==> config.mk <==
export PLATFORM = ihp-sg13g2
export DESIGN_NAME = conv_window_gen
export DESIGN_NICKNAME = d
export VERILOG_FILES = /design/src/rtl/conv_window_gen.sv
export SDC_FILE = /design/constraint.sdc
export NUM_CORES = 1
export LEC_CHECK = 0
export ABC_AREA = 1
export BUFFER_PORTS_ARGS = -buffer_cell sg13g2_buf_2
export CAP_MARGIN = 40
export CORE_AREA = 24 24 309 284
export CTS_BUF_LIST = sg13g2_buf_4 sg13g2_buf_8
export CTS_CLUSTER_SIZE = 7
export DETAILED_ROUTE_END_ITERATION = 16
export DIE_AREA = 0 0 333 308
export GPL_TIMING_DRIVEN = 0
export PLACE_DENSITY_LB_ADDON = 0.2
export RECOVER_POWER = 50
export SLEW_MARGIN = 20
export SYNTH_ARGS = -nofsm -noshare
export SYNTH_HDL_FRONTEND = slang
export SYNTH_SLANG_ARGS = --single-unit
export TNS_END_PERCENT = 5
==> constraint.sdc <==
create_clock -name clk -period 2.2 [get_ports clk]
set_clock_uncertainty 0.05 [all_clocks]
set_input_delay 0 -clock clk [delete_from_list [all_inputs] [get_ports clk]]
set_output_delay 0 -clock clk [all_outputs]
set_load 0.01 [all_outputs]
==> src/rtl/conv_window_gen.sv <==
// conv_window_gen
//   Turns a raster-order pixel stream into one 3x3 neighbourhood window per
//   pixel position. The window is centred on the pixel, and borders are
//   extended by zero padding or by replication.
//
//   Datapath:
//     - Two line buffers hold the previous two rows.
//     - A two-column register holds the left and centre columns.
//     - The freshly assembled right column is combined with that register.
//     - The combined 3x3 is edge-masked and then registered into m_data.
//
// Ports
//   clk, rst      clock, synchronous active-high reset
//   s_valid/s_ready/s_data/s_sof   input pixel stream
//   m_valid/m_ready/m_data         output window stream. Slice
//                                  (3*i+j)*DATA_W holds pixel (r-1+i, c-1+j).
//   m_sof/m_eol/m_eof              window centred at (0,0) / last column /
//                                  last pixel
//   m_err         one-cycle pulse when s_sof arrives at a nonzero position
//   dbg_state     current FSM state (FILL=0, RUN=1, DRAIN=2)
//
// Handshake: a beat moves on a channel when valid && ready at a rising edge.
//   - Once m_valid is raised, m_data and the flags stay stable until m_ready.
//   - m_valid never depends combinationally on m_ready.
//   - s_ready is low in DRAIN, and elsewhere low only while a window is stalled.

package cfg_pkg;
  localparam string EXTEND_STRATEGY = "ZERO_PAD";
endpackage

module conv_window_gen #(
  parameter int    DATA_W = 8,
  parameter int    IMG_W  = 16,
  parameter int    IMG_H  = 16,
  parameter string EXTEND = cfg_pkg::EXTEND_STRATEGY
) (
  input  logic                  clk,
  input  logic                  rst,
  input  logic                  s_valid,
  output logic                  s_ready,
  input  logic [DATA_W-1:0]     s_data,
  input  logic                  s_sof,
  output logic                  m_valid,
  input  logic                  m_ready,
  output logic [9*DATA_W-1:0]   m_data,
  output logic                  m_sof,
  output logic                  m_eol,
  output logic                  m_eof,
  output logic                  m_err,
  output logic [1:0]            dbg_state
);

  localparam int CW = (IMG_W > 1) ? $clog2(IMG_W) : 1;
  localparam int RW = (IMG_H > 1) ? $clog2(IMG_H) : 1;
  localparam logic [CW-1:0] C_LAST = CW'(IMG_W - 1);
  localparam logic [RW-1:0] R_LAST = RW'(IMG_H - 1);
  localparam bit REPL = (EXTEND == "REPLICATE");

  typedef enum logic [1:0] {FILL = 2'd0, RUN = 2'd1, DRAIN = 2'd2} state_t;
  state_t state, state_nxt;

  logic [CW-1:0] in_c, out_c, rd_col;
  logic [RW-1:0] in_r, out_r;

  // Line buffers: lb_a holds row r-1, lb_b holds row r-2 at each column.
  logic [DATA_W-1:0] lb_a [IMG_W];
  logic [DATA_W-1:0] lb_b [IMG_W];

  // Columns indexed [row]: 0 = top, 1 = middle, 2 = bottom.
  logic [2:0][DATA_W-1:0] col_l, col_c, col_n;
  logic [2:0][2:0][DATA_W-1:0] raw, cf, fin;
  logic [9*DATA_W-1:0] win;

  logic accept, in_first, in_last, at_start, sof_err;
  logic drain_emit, produce, shift;
  logic left_oob, right_oob, top_oob, bot_oob;

  assign s_ready   = (state != DRAIN) && (!m_valid || m_ready || state == FILL);
  assign dbg_state = state;

  always_comb begin
    accept   = s_valid && s_ready;
    in_first = (in_r == '0) && (in_c == '0);
    in_last  = (in_r == R_LAST) && (in_c == C_LAST);
    at_start = (in_r == RW'(1)) && (in_c == CW'(1));
    sof_err  = accept && s_sof && !in_first;
    // Draining stops once the eof window is loaded; that window then waits for m_ready.
    drain_emit = (state == DRAIN) && (!m_valid || m_ready) && !(m_valid && m_eof);
    produce  = (accept && !sof_err && (state == RUN || (state == FILL && at_start)))
               || drain_emit;
    shift    = accept || drain_emit;
    // DRAIN feeds virtual pixels. Their column follows the output position.
    // Their bottom row is garbage, but it only reaches masked window cells.
    if (state == DRAIN)
      rd_col = (out_c == C_LAST) ? '0 : out_c + 1'b1;
    else if (sof_err)
      rd_col = '0;
    else
      rd_col = in_c;
    col_n = {s_data, lb_a[rd_col], lb_b[rd_col]};
  end

  always_comb begin
    state_nxt = state;
    case (state)
      FILL: begin
        if (sof_err)                 state_nxt = FILL;
        else if (accept && in_last)  state_nxt = DRAIN;
        else if (accept && at_start) state_nxt = RUN;
      end
      RUN: begin
        if (sof_err)                 state_nxt = FILL;
        else if (accept && in_last)  state_nxt = DRAIN;
      end
      DRAIN: begin
        if (m_valid && m_ready && m_eof) state_nxt = FILL;
      end
      default: state_nxt = FILL;
    endcase
  end

  // Window assembly.
  // Columns are fixed first, then rows, so corners take the centre pixel under replication.
  // Masking also hides the previous row's wrap column and unreset line-buffer contents.
  always_comb begin
    raw = '0;
    cf  = '0;
    fin = '0;
    left_oob  = (out_c == '0);
    right_oob = (out_c == C_LAST);
    top_oob   = (out_r == '0);
    bot_oob   = (out_r == R_LAST);
    for (int i = 0; i < 3; i++) begin
      raw[i][0] = col_l[i];
      raw[i][1] = col_c[i];
      raw[i][2] = col_n[i];
    end
    for (int i = 0; i < 3; i++) begin
      cf[i][0] = left_oob  ? (REPL ? raw[i][1] : '0) : raw[i][0];
      cf[i][1] = raw[i][1];
      cf[i][2] = right_oob ? (REPL ? raw[i][1] : '0) : raw[i][2];
    end
    for (int j = 0; j < 3; j++) begin
      fin[0][j] = top_oob ? (REPL ? cf[1][j] : '0) : cf[0][j];
      fin[1][j] = cf[1][j];
      fin[2][j] = bot_oob ? (REPL ? cf[1][j] : '0) : cf[2][j];
    end
    // The packed [i][j] layout already places pixel (i,j) at slice 3*i+j.
    win = fin;
  end

  always_ff @(posedge clk) begin
    if (rst) state <= FILL;
    else     state <= state_nxt;
  end

  // Line buffers are plain RAM with no reset.
  always_ff @(posedge clk) begin
    if (accept) begin
      lb_a[rd_col] <= s_data;
      lb_b[rd_col] <= lb_a[rd_col];
    end
  end

  always_ff @(posedge clk) begin
    if (rst) begin
      in_r    <= '0;
      in_c    <= '0;
      out_r   <= '0;
      out_c   <= '0;
      col_l   <= '0;
      col_c   <= '0;
      m_valid <= 1'b0;
      m_data  <= '0;
      m_sof   <= 1'b0;
      m_eol   <= 1'b0;
      m_eof   <= 1'b0;
      m_err   <= 1'b0;
    end else begin
      m_err <= sof_err;
      if (accept) begin
        if (sof_err) begin
          // The offending pixel becomes p=0 of a new frame.
          in_r <= '0;
          in_c <= CW'(1);
        end else if (in_c == C_LAST) begin
          in_c <= '0;
          in_r <= (in_r == R_LAST) ? '0 : in_r + 1'b1;
        end else begin
          in_c <= in_c + 1'b1;
        end
      end
      if (shift) begin
        col_l <= col_c;
        col_c <= col_n;
      end
      if (sof_err) begin
        out_r   <= '0;
        out_c   <= '0;
        m_valid <= 1'b0;
      end else if (produce) begin
        m_valid <= 1'b1;
        m_data  <= win;
        m_sof   <= (out_r == '0) && (out_c == '0);
        m_eol   <= (out_c == C_LAST);
        m_eof   <= (out_r == R_LAST) && (out_c == C_LAST);
        if (out_c == C_LAST) begin
          out_c <= '0;
          out_r <= (out_r == R_LAST) ? '0 : out_r + 1'b1;
        end else begin
          out_c <= out_c + 1'b1;
        end
      end else if (m_ready) begin
        m_valid <= 1'b0;
      end
    end
  end

endmodule

# After elaboration in Yosys (flattened, before gate mapping)
# Memories as Yosys holds them, arrays and structs flattened.
# Index checks and enable logic that the tools add are counted.
[word_totals]
reg_bits = 143
mem_bits_rw = 256
out_inout_bits = 80
elab_cells = 108
n_memories = 2
[memory_table]
columns = ["name", "words", "width", "rd", "rd_ports_with_merged_regs", "write_ports", "line", "source"]
rows = [
  ["lb_a", 16, 8, 1, 0, 1, "66", "logic [DATA_W-1:0] lb_a [IMG_W];"],
  ["lb_b", 16, 8, 1, 0, 1, "67", "logic [DATA_W-1:0] lb_b [IMG_W];"],
]
[classes]
add_sub_neg = 4
n_eq_ne = 12
muxes = 32
bitwise_logic = 1
reduce_logical = 40
[ops]
columns = ["cell", "count"]
rows = [
  ["two-way mux 8 bit", 12],
  ["two-way mux 4 bit", 9],
  ["logical AND 1 bit", 19],
  ["adder 4 x 1 -> 4 bit, second input constant", 4],
  ["== test 4 bit, second input constant", 4],
  ["zero test 4 bit", 4],
  ["two-way mux 2 bit", 6],
  ["== test 4 x 1 -> 1 bit, second input constant", 2],
  ["case mux 2 bit (3 select lines)", 1],
  ["AND reduction 2 bit", 3],
  ["logical OR 1 bit", 5],
  ["zero test 1 bit", 4],
  ["two-way mux 1 bit", 4],
  ["inequality test 4 x 2 -> 1 bit, second input constant", 1],
  ["nonzero test 2 bit", 2],
  ["inequality test 3 x 2 -> 1 bit, second input constant", 1],
  ["AND reduction 3 bit", 1],
  ["== test 2 x 1 -> 1 bit, second input constant", 1],
  ["== test 2 bit, second input constant", 1],
  ["zero test 2 bit", 1],
  ["inequality test 2 x 1 -> 1 bit, second input constant", 1],
  ["inequality test 2 bit, second input constant", 1],
  ["OR reduction 2 bit", 1],
  ["NOT 1 bit", 1],
]

# Longest topological paths before layout
# Gate-level depths: netlist of run 1.
[logic_depth]
word_depth = 12
mapped_depth = 22
ltp_nobuf = 16

# Worst setup path before layout of run 1
# Ideal clock, no wire load.
[synth_timing]
kind = "register to register"
from = "register state[0] (netlist: dbg_state[0])"
to = "memory lb_b[0][5]"
arrival_time_ns = 1.639
slack_ns = 0.390
path_stages_with_launch = 20
cell_sequence = "dfrbpq_1 > inv_4 > nand2_2 > nand3_1 > buf_8 > inv_8 > nand2_2 > buf_8 > nand2_2 > nand2_2 > buf_8 > nor2_2 > buf_8 > buf_8 > buf_8 > inv_2 > nor2_2 > buf_8 > buf_4 > mux2_1"
[synth_between]
elab_chain_cells = 9
[synth_lines]
columns = ["element", "line", "source"]
rows = [
  ["from (decl)", "60", "state_t state, state_nxt;"],
  ["from (signal assigned)", "154", "else state <= state_nxt;"],
  ["zero test 2 bit", "78", "assign s_ready = (state != DRAIN) && (!m_valid || m_ready || state == FILL);"],
  ["logical OR 1 bit", "78", ""],
  ["logical AND 1 bit", "78", ""],
  ["logical AND 1 bit", "82", "accept = s_valid && s_ready;"],
  ["logical AND 1 bit (2 in series)", "86", "sof_err = accept && s_sof && !in_first;"],
  ["two-way mux 4 bit", "96", "else if (sof_err)"],
  ["two-way mux 4 bit", "94", "if (state == DRAIN)"],
  ["memory (16 x 8 bit)", "--", ""],
  ["to (decl)", "67", ""],
]
# Parallel ways exist; a longest one is shown, timed or not.

# Final worst setup path of run 1
[layout_timing]
from = "register state[0] (netlist: dbg_state[0])"
to = "memory lb_b[3][4]"
# Same word-level chain as after synthesis.

==> reports/metrics.csv, run 1 <==
metric,value,unit
Post-Syn Instances,2058,
switching power,3480,µW
core area,73200,µm²
Slew Limit Fails,0,
via-per-instance ratio,5.65,
"FF+latch count, synth",399,
worst vdd ir,12100,µV
fin util,64.1,%
Post-Syn Area,36200,µm²
DR WL/cell,31.4,µm
CTS Sinks,399,
fin nets,2841,
global route hottest layer,Metal2,
Num CTS Buffers,74,
final WL,88800,µm
area share of the largest cell type after synthesis,54.0,%
register-to-register setup slack,-70,ps
CTS tree,done,
DP HPWL,67600,µm
leading area contributor after synthesis,dfrbpq_1,
YS warnings,1,
CP Max Fanout,8,
worst hold margin,98.6,ps
Mean Syn Cell Area,17.6,µm²
Metal4 Use GR,0.0920,%
CP Capture Point,lb_b[3][4]$_DFFE_PP_,
Metal2 Usage GRT,24.6,%
final hold violations,0,
"Clk Latency, worst-skew pair",340,ps
Cell variety after synth,30,
Buffers on Ports,91,
post-synthesis sequential area ratio,54.0,%
CTS Root Cell,buf_8,
Pre-antenna DRT Iters,5,
Leakage,2.02,µW
Tightest Pin Transition,380,ps
Tmin final,2270,ps
# rows,68,
worst hold path class,in2reg,
pwr dens,386,nW/µm²
gpl congestion,0.515,
synth-to-layout area growth,29.5,%
CTS H-Tree Depth,4,
Final Setup Violations,80,
max-fanout violation count,1,
Reg power frac,60.1,%
overall routing resource usage,11.0,%
reg2reg start,dbg_state[0]$_SDFFE_PP0P_,
Comb pwr share,13.9,%
vias,16000,
Initial Util,49.5,%
die footprint,103000,µm²
relative slew slack,84.8,%
crit path from,dbg_state[0]$_SDFFE_PP0P_,
WP data required,2370,ps
Pint,14600,µW
vias in the first global route,16600,
MaxCap Viol Count,0,
WL Metal4,3040,µm
share of layout cells above drive strength 1,21.3,%
setup tns final,-3270,ps
largest net degree at the start of global routing,17,
Worst EP arrival,2440,ps
1st-iter DRT viols,907,
switching share of power,19.2,%
Final period util,103,%
worst setup margin,-70.0,ps
DRC violations left,0,
clock-pin slew on the worst setup and hold paths,30,ps
# fillers,3592,
Max clock buf depth,3,
clock group share of total power,26.0,%
diodes inserted,0,
chip width,333,µm
Max Clk Rate,441,MHz
first-pass GRT wire length,128000,µm
failing checks,"fanout limit, setup timing",
Startpoint Class,flip-flop,
WL Metal2,42800,µm
Well Taps,0,
Final ANT Viol Nets,0,
die span in y,308,µm
status,"complete, but fails checks",
wire length on Metal3,42900,µm
WS Path Type,reg2reg,
Overflow after GRT,0,
Metal3 Use GR,19.7,%
CP endpoint kind,flip-flop,
initial antenna violation count,0,
worst flop-to-flop path endpoint,lb_b[3][4]$_DFFE_PP_,
RSZ-0062 raised after global routing,yes,
top area cells in the synthesized netlist,"dfrbpq_1 (54%), nand2_1 (6.5%), mux2_1 (6.4%)",
Worst R2R Path Depth,24,
Ports,93,
[sequential cells by signal, indices dropped and copies added, names as in the netlist]
| register | count |
|---|---|
| m_valid | 1 |
| m_eol | 1 |
| m_eof | 1 |
| col_l | 24 |
| in_r | 4 |
| dbg_state | 2 |
| out_c | 4 |
| m_data | 72 |
| m_sof | 1 |
| cf | 24 |
| lb_b | 128 |
| out_r | 4 |
| lb_a | 128 |
| m_err | 1 |
| in_c | 4 |
[layout by cell type, fill, tap and decap left out, drive strengths merged, types with 3 or more instances in the layout]
cell	instances
nand2	373
nor2b	20
nand3	111
o21ai	102
nand2b	4
tiehi	399
a21oi	246
buf	538
nor2	400
nor4	3
dlygate4sd3	11
inv	75
nor3	16
mux2	128
dfrbpq	399
[layer usage]
metal	up-vias	share of wire (%)
Metal5	-	0.055
Metal3	432	48
Metal1	8194	-
Metal2	7356	48
Metal4	11	3.4
[worst min-delay path by stage]
stage	depth (start not counted)	endpoint	start
2_1_floorplan	2	m_data[64]$_SDFFE_PP0P_	s_data[0]
3_3_place_gp	3	m_data[65]$_SDFFE_PP0P_	s_data[1]
3_5_place_dp	3	m_data[71]$_SDFFE_PP0P_	s_data[7]
6_report	7	in_r[0]$_SDFFE_PP0P_	s_valid
4_1_cts	7	in_r[0]$_SDFFE_PP0P_	s_valid
5_1_grt	7	in_r[0]$_SDFFE_PP0P_	s_valid
[synthesized netlist by cell type]
| cell | n |
|---|---|
| dfrbpq_1 | 399 |
| nand2_1 | 322 |
| nor2_1 | 319 |
| a21oi_1 | 238 |
| mux2_1 | 128 |
| nand3_1 | 111 |
| o21ai_1 | 102 |
| nor2_2 | 81 |
| buf_8 | 72 |
| inv_1 | 56 |
| buf_1 | 52 |
| nand2_2 | 51 |
| buf_4 | 27 |
| nor2b_1 | 20 |
| nor3_1 | 15 |
| buf_2 | 11 |
| buf_16 | 10 |
| inv_2 | 10 |
| a21oi_2 | 8 |
| inv_4 | 6 |
| nand2b_1 | 4 |
| inv_8 | 3 |
| a22oi_1 | 2 |
| and2_1 | 2 |
| nand4_1 | 2 |
| nor4_1 | 2 |
| xnor2_1 | 2 |
| nor3_2 | 1 |
| nor4_2 | 1 |
| tiehi | 1 |
[cells by family after synthesis]
| family | synth area share (%) |
|---|---|
| other | 0.0201 |
| multiplexers | 6.42 |
| AO/OA/AOI/OAI | 8.90 |
| buffers and inverters | 9.72 |
| AND/OR/NAND/NOR | 20.9 |
| flip-flops | 54.0 |
| XOR/XNOR | 0.0802 |
[power groups by stage]
| stage | Clock, µW | Sequential [µW] | Combinational (µW) |
|---|---|---|---|
| floorplan | 0 | 10900 | 1230 |
| global placement | 0 | 10900 | 1680 |
| detailed placement | 0 | 10900 | 1830 |
| CTS | 4690 | 10900 | 2310 |
| global route | 4980 | 10900 | 2680 |
| finish | 4710 | 10900 | 2510 |
[layout make-up]
class,instances,area (µm²),area share (%)
tie,399,2900,6.18
inverter,75,566,1.21
timing repair buffer,303,4990,10.6
clock buffer,81,1910,4.08
sequential,399,19600,41.7
buffer,165,3380,7.22
multi-input combinational,1411,13600,29.0
[worst max-delay path, cell delays in order, from the launching register on]
cell and delay [ps]:
dfrbpq_2 200, nand3_1 70, nand3_1 130, buf_8 110
buf_16 70, inv_8 20, nand2_2 140, a21oi_2 110
buf_8 100, buf_16 70, nor2_2 30, buf_8 90
buf_16 80, buf_16 80, nand2_2 30, nand2_2 50
nor2_2 90, nor2_2 60, nor2_2 60, nand2_2 70
buf_8 90, buf_16 80, buf_16 70, buf_16 70
mux2_1 110
[timing repair]
| action | in CTS | in global routing |
|---|---|---|
| gates resized for setup | 333 | 161 |
| setup endpoints to repair | 342 | 318 |
| pin swaps | 62 | 52 |
| hold endpoints to repair | 50 | 0 |
| setup buffers | 45 | 12 |
| hold buffers | 11 | 0 |
[stage by stage]
stage	instance area (µm²)	power (µW)	instances	setup slack, ps
finish	46900	18100	2833	-70.0
global route	46900	18600	2833	-250
CTS	45600	17900	2825	-103
detailed placement	41000	12800	2692	-1780
global placement	39900	12600	2547	53.8
floorplan	39100	12100	2456	390
No activity file was read; power rests on OpenSTA's default activity.
==> run 2, diff against run 1 <==
- ABC_AREA: 1 -> not set
- CORE_AREA: 24 24 309 284 -> 24 24 298 274
- CTS_BUF_LIST: sg13g2_buf_4 sg13g2_buf_8 -> not set
- DIE_AREA: 0 0 333 308 -> 0 0 322 298
- SLEW_MARGIN: 20 -> 25
==> run 2 against run 1 <==
The flow still finishes with violations (fanout limit, setup timing). Setup slack improved by 66 ps. Sequential cell count unchanged. Clock-buffer cell count stayed put. Global-route usage rose by 0.30 points. Register-to-register slack better by 70 ps. Synthesized cell count decreased by 12%. Critical endpoint is now m_data[21]$_SDFFE_PP0P_.
==> reports/metrics.csv, run 2 <==
metric,value,unit
DR WL/cell,32.9,µm
via-per-instance ratio,6.18,
worst vdd ir,11700,µV
largest net degree at the start of global routing,17,
relative slew slack,83.5,%
DRC violations left,0,
diodes inserted,0,
MaxCap Viol Count,0,
wire length on Metal3,37300,µm
Worst EP arrival,2420,ps
share of layout cells above drive strength 1,14.9,%
DP HPWL,65200,µm
Worst Path Buf+Inv,9,
Initial Util,49.8,%
Top delay family on crit path,buffers and inverters,
Well Taps,0,
"commonest non-fill, non-tap cell in the layout",tiehi,
synth-to-layout area growth,31.3,%
Overflow after GRT,0,
# fillers,3166,
Ports,93,
overall routing resource usage,11.3,%
Final period util,100,%
Most Frequent Cell on Critical Path,buf_2,
WL Metal4,5390,µm
Final Setup Violations,2,
"non-filler cells, final",2586,
critical-path cell list,nand2b_2 > buf_2 > buf_2 > nor3_1 > buf_2 > buf_4 > buf_2 > buf_4 > buf_1 > buf_4 > o21ai_1 > a21oi_2 > nor4_2 > buf_2 > o21ai_1,
WL Metal2,42200,µm
largest registers,"lb_a (128), lb_b (128), m_data (72)",
WP data required,2420,ps
die span in y,298,µm
core area,67200,µm²
Max clock buf depth,3,
CTS Sinks,399,
CP Max Fanout,8,
first-pass GRT wire length,123000,µm
"Clk Latency, worst-skew pair",400,ps
Comb pwr share,8.7,%
1st-iter DRT viols,1065,
WS Path Type,reg2reg,
RSZ-0062 raised after global routing,yes,
YS warnings,1,
Mean Syn Cell Area,18.6,µm²
die footprint,96000,µm²
"commonest cells after routing, fill and taps aside","tiehi (399), dfrbpq_1 (394), buf_1 (265)",
Leakage,1.78,µW
"FF+latch count, synth",399,
gpl congestion,0.526,
CP endpoint kind,flip-flop,
chip width,322,µm
Startpoint Class,flip-flop,
CTS H-Tree Depth,4,
post-synthesis sequential area ratio,58.4,%
top area cells in the synthesized netlist,"dfrbpq_1 (58%), mux2_1 (6.7%), nand2_1 (5.7%)",
Final ANT Viol Nets,0,
register-to-register setup slack,-4,ps
Pre-antenna DRT Iters,5,
fin nets,2594,
synth cell count leaders,"dfrbpq_1 (399), nand2_1 (261), o21ai_1 (200)",
final hold violations,0,
pwr dens,459,nW/µm²
dpl cells,2436,
worst setup margin,-4.34,ps
Buffers on Ports,83,
slowest CP cell,dfrbpq_2,
Max Clk Rate,454,MHz
Cell variety after synth,34,
CTS Root Cell,buf_8,
clock group share of total power,38.3,%
Slew Limit Fails,0,
Main synth FF type,dfrbpq_1,
worst hold path class,in2reg,
CTS tree,done,
Post-Syn Instances,1803,
switching power,3540,µW
Max stage delay on crit path,210,ps
Tightest Pin Transition,414,ps
top-count cell post-synth,dfrbpq_1,
area share of the largest cell type after synthesis,58.4,%
Pint,16600,µW
vias,16000,
Tmin final,2200,ps
Num CTS Buffers,74,
status,"complete, but fails checks",
# rows,65,
leading area contributor after synthesis,dfrbpq_1,
failing checks,"fanout limit, setup timing",
switching share of power,17.6,%
Reg power frac,53.0,%
final WL,85000,µm
fin area,43900,µm²
worst hold margin,153,ps
initial antenna violation count,0,
max-fanout violation count,1,
vias in the first global route,15900,
Post-Syn Area,33500,µm²
placed cell area,38200,µm²
clock-pin slew on the worst setup and hold paths,20,ps
-- run 2: cell count changes in the layout (fill, tap and decap cells not counted), moves of 53 or more --
cell      delta
nor2_2     -135
buf_1       +55
nand3_1     -53
a221oi_1    +64
a21oi_1     -67
nand2_2     -80
nor3_1      +59
buf_8      -145
o21ai_1     +98
buf_2       +66
nor2_1     -202
-- run 2: metrics by stage --
stage	power, µW	setup TNS (ps)	setup WS, ps	utilization [%]
6_report	20200	-4.93	-4.34	65.3
5_1_grt	20600	-8400	-115	65.3
4_1_cts	20000	-325	-66.4	64.7
3_5_place_dp	12100	-155220	-1180	56.8
3_3_place_gp	11900	-40250	-526	55.2
2_1_floorplan	11500	0	434	-
-- run 2: final timing paths --
kind | start | to | cells after the start
max | dbg_state[0]$_SDFFE_PP0P_ | m_data[21]$_SDFFE_PP0P_ | 15
min | s_data[4] | lb_a[3][4]$_DFFE_PP_ | 4
max reg2reg | dbg_state[0]$_SDFFE_PP0P_ | m_data[21]$_SDFFE_PP0P_ | 15
min reg2reg | m_data[42]$_SDFFE_PP0P_ | m_data[42]$_SDFFE_PP0P_ | 2
-- run 2: power groups by stage --
stage,clock network (µW),logic (µW),registers [µW]
after floorplan,0,844,10700
after global placement,0,1210,10700
after detailed placement,0,1320,10800
after CTS,7720,1650,10700
after global routing,8000,1880,10700
final,7710,1760,10700
-- run 2: tightest hold or removal path: cells and delay by family --
kind	cells	cell delay (ps)
and+or+nand+nor	1	50
buffers and inverters	2	480
AOI/OAI and AO/OA	1	40
-- run 2: logic make-up (layout without fill, tap and decap cells) --
family                    after synthesis  in the layout  share of synthesized area [%]
and+or+nand+nor                       528            528                           13.3
xor gates and xnor gates               17             17                          0.737
muxes                                 123            123                           6.67
AOI/OAI and AO/OA                     483            483                           14.8
DFF                                   399            399                           58.4
buffers and inverters                 252            637                           6.00
other                                   1            399                         0.0217
-- run 2: repair_timing --
action | 4_1_cts | 5_1_grt
setup buffers | 57 | 9
endpoints found under the hold margin | 33 | 0
gates resized for setup | 196 | 93
pin swaps | 42 | 48
setup endpoints to repair | 299 | 261
hold buffers | 12 | 0
-- run 2: layer usage --
layer	global-route usage, %	vias up	share of wire, %
Metal1	-	7764	-
Metal4	0.745	13	6.3
Metal2	27.2	7578	50
Metal5	0	-	0.15
Metal3	18.2	634	44
-- run 2: cell type report --
cell class / count / area (µm²) / area share, %
tie cells: 399 / 2900 / 6.59
clock buffers: 81 / 3650 / 8.32
flip-flops and latches: 399 / 19600 / 44.5
inverters: 73 / 399 / 0.909
repair buffers: 311 / 3510 / 7.99
plain buffers: 172 / 1760 / 4.01
multi-input cells: 1151 / 12100 / 27.6
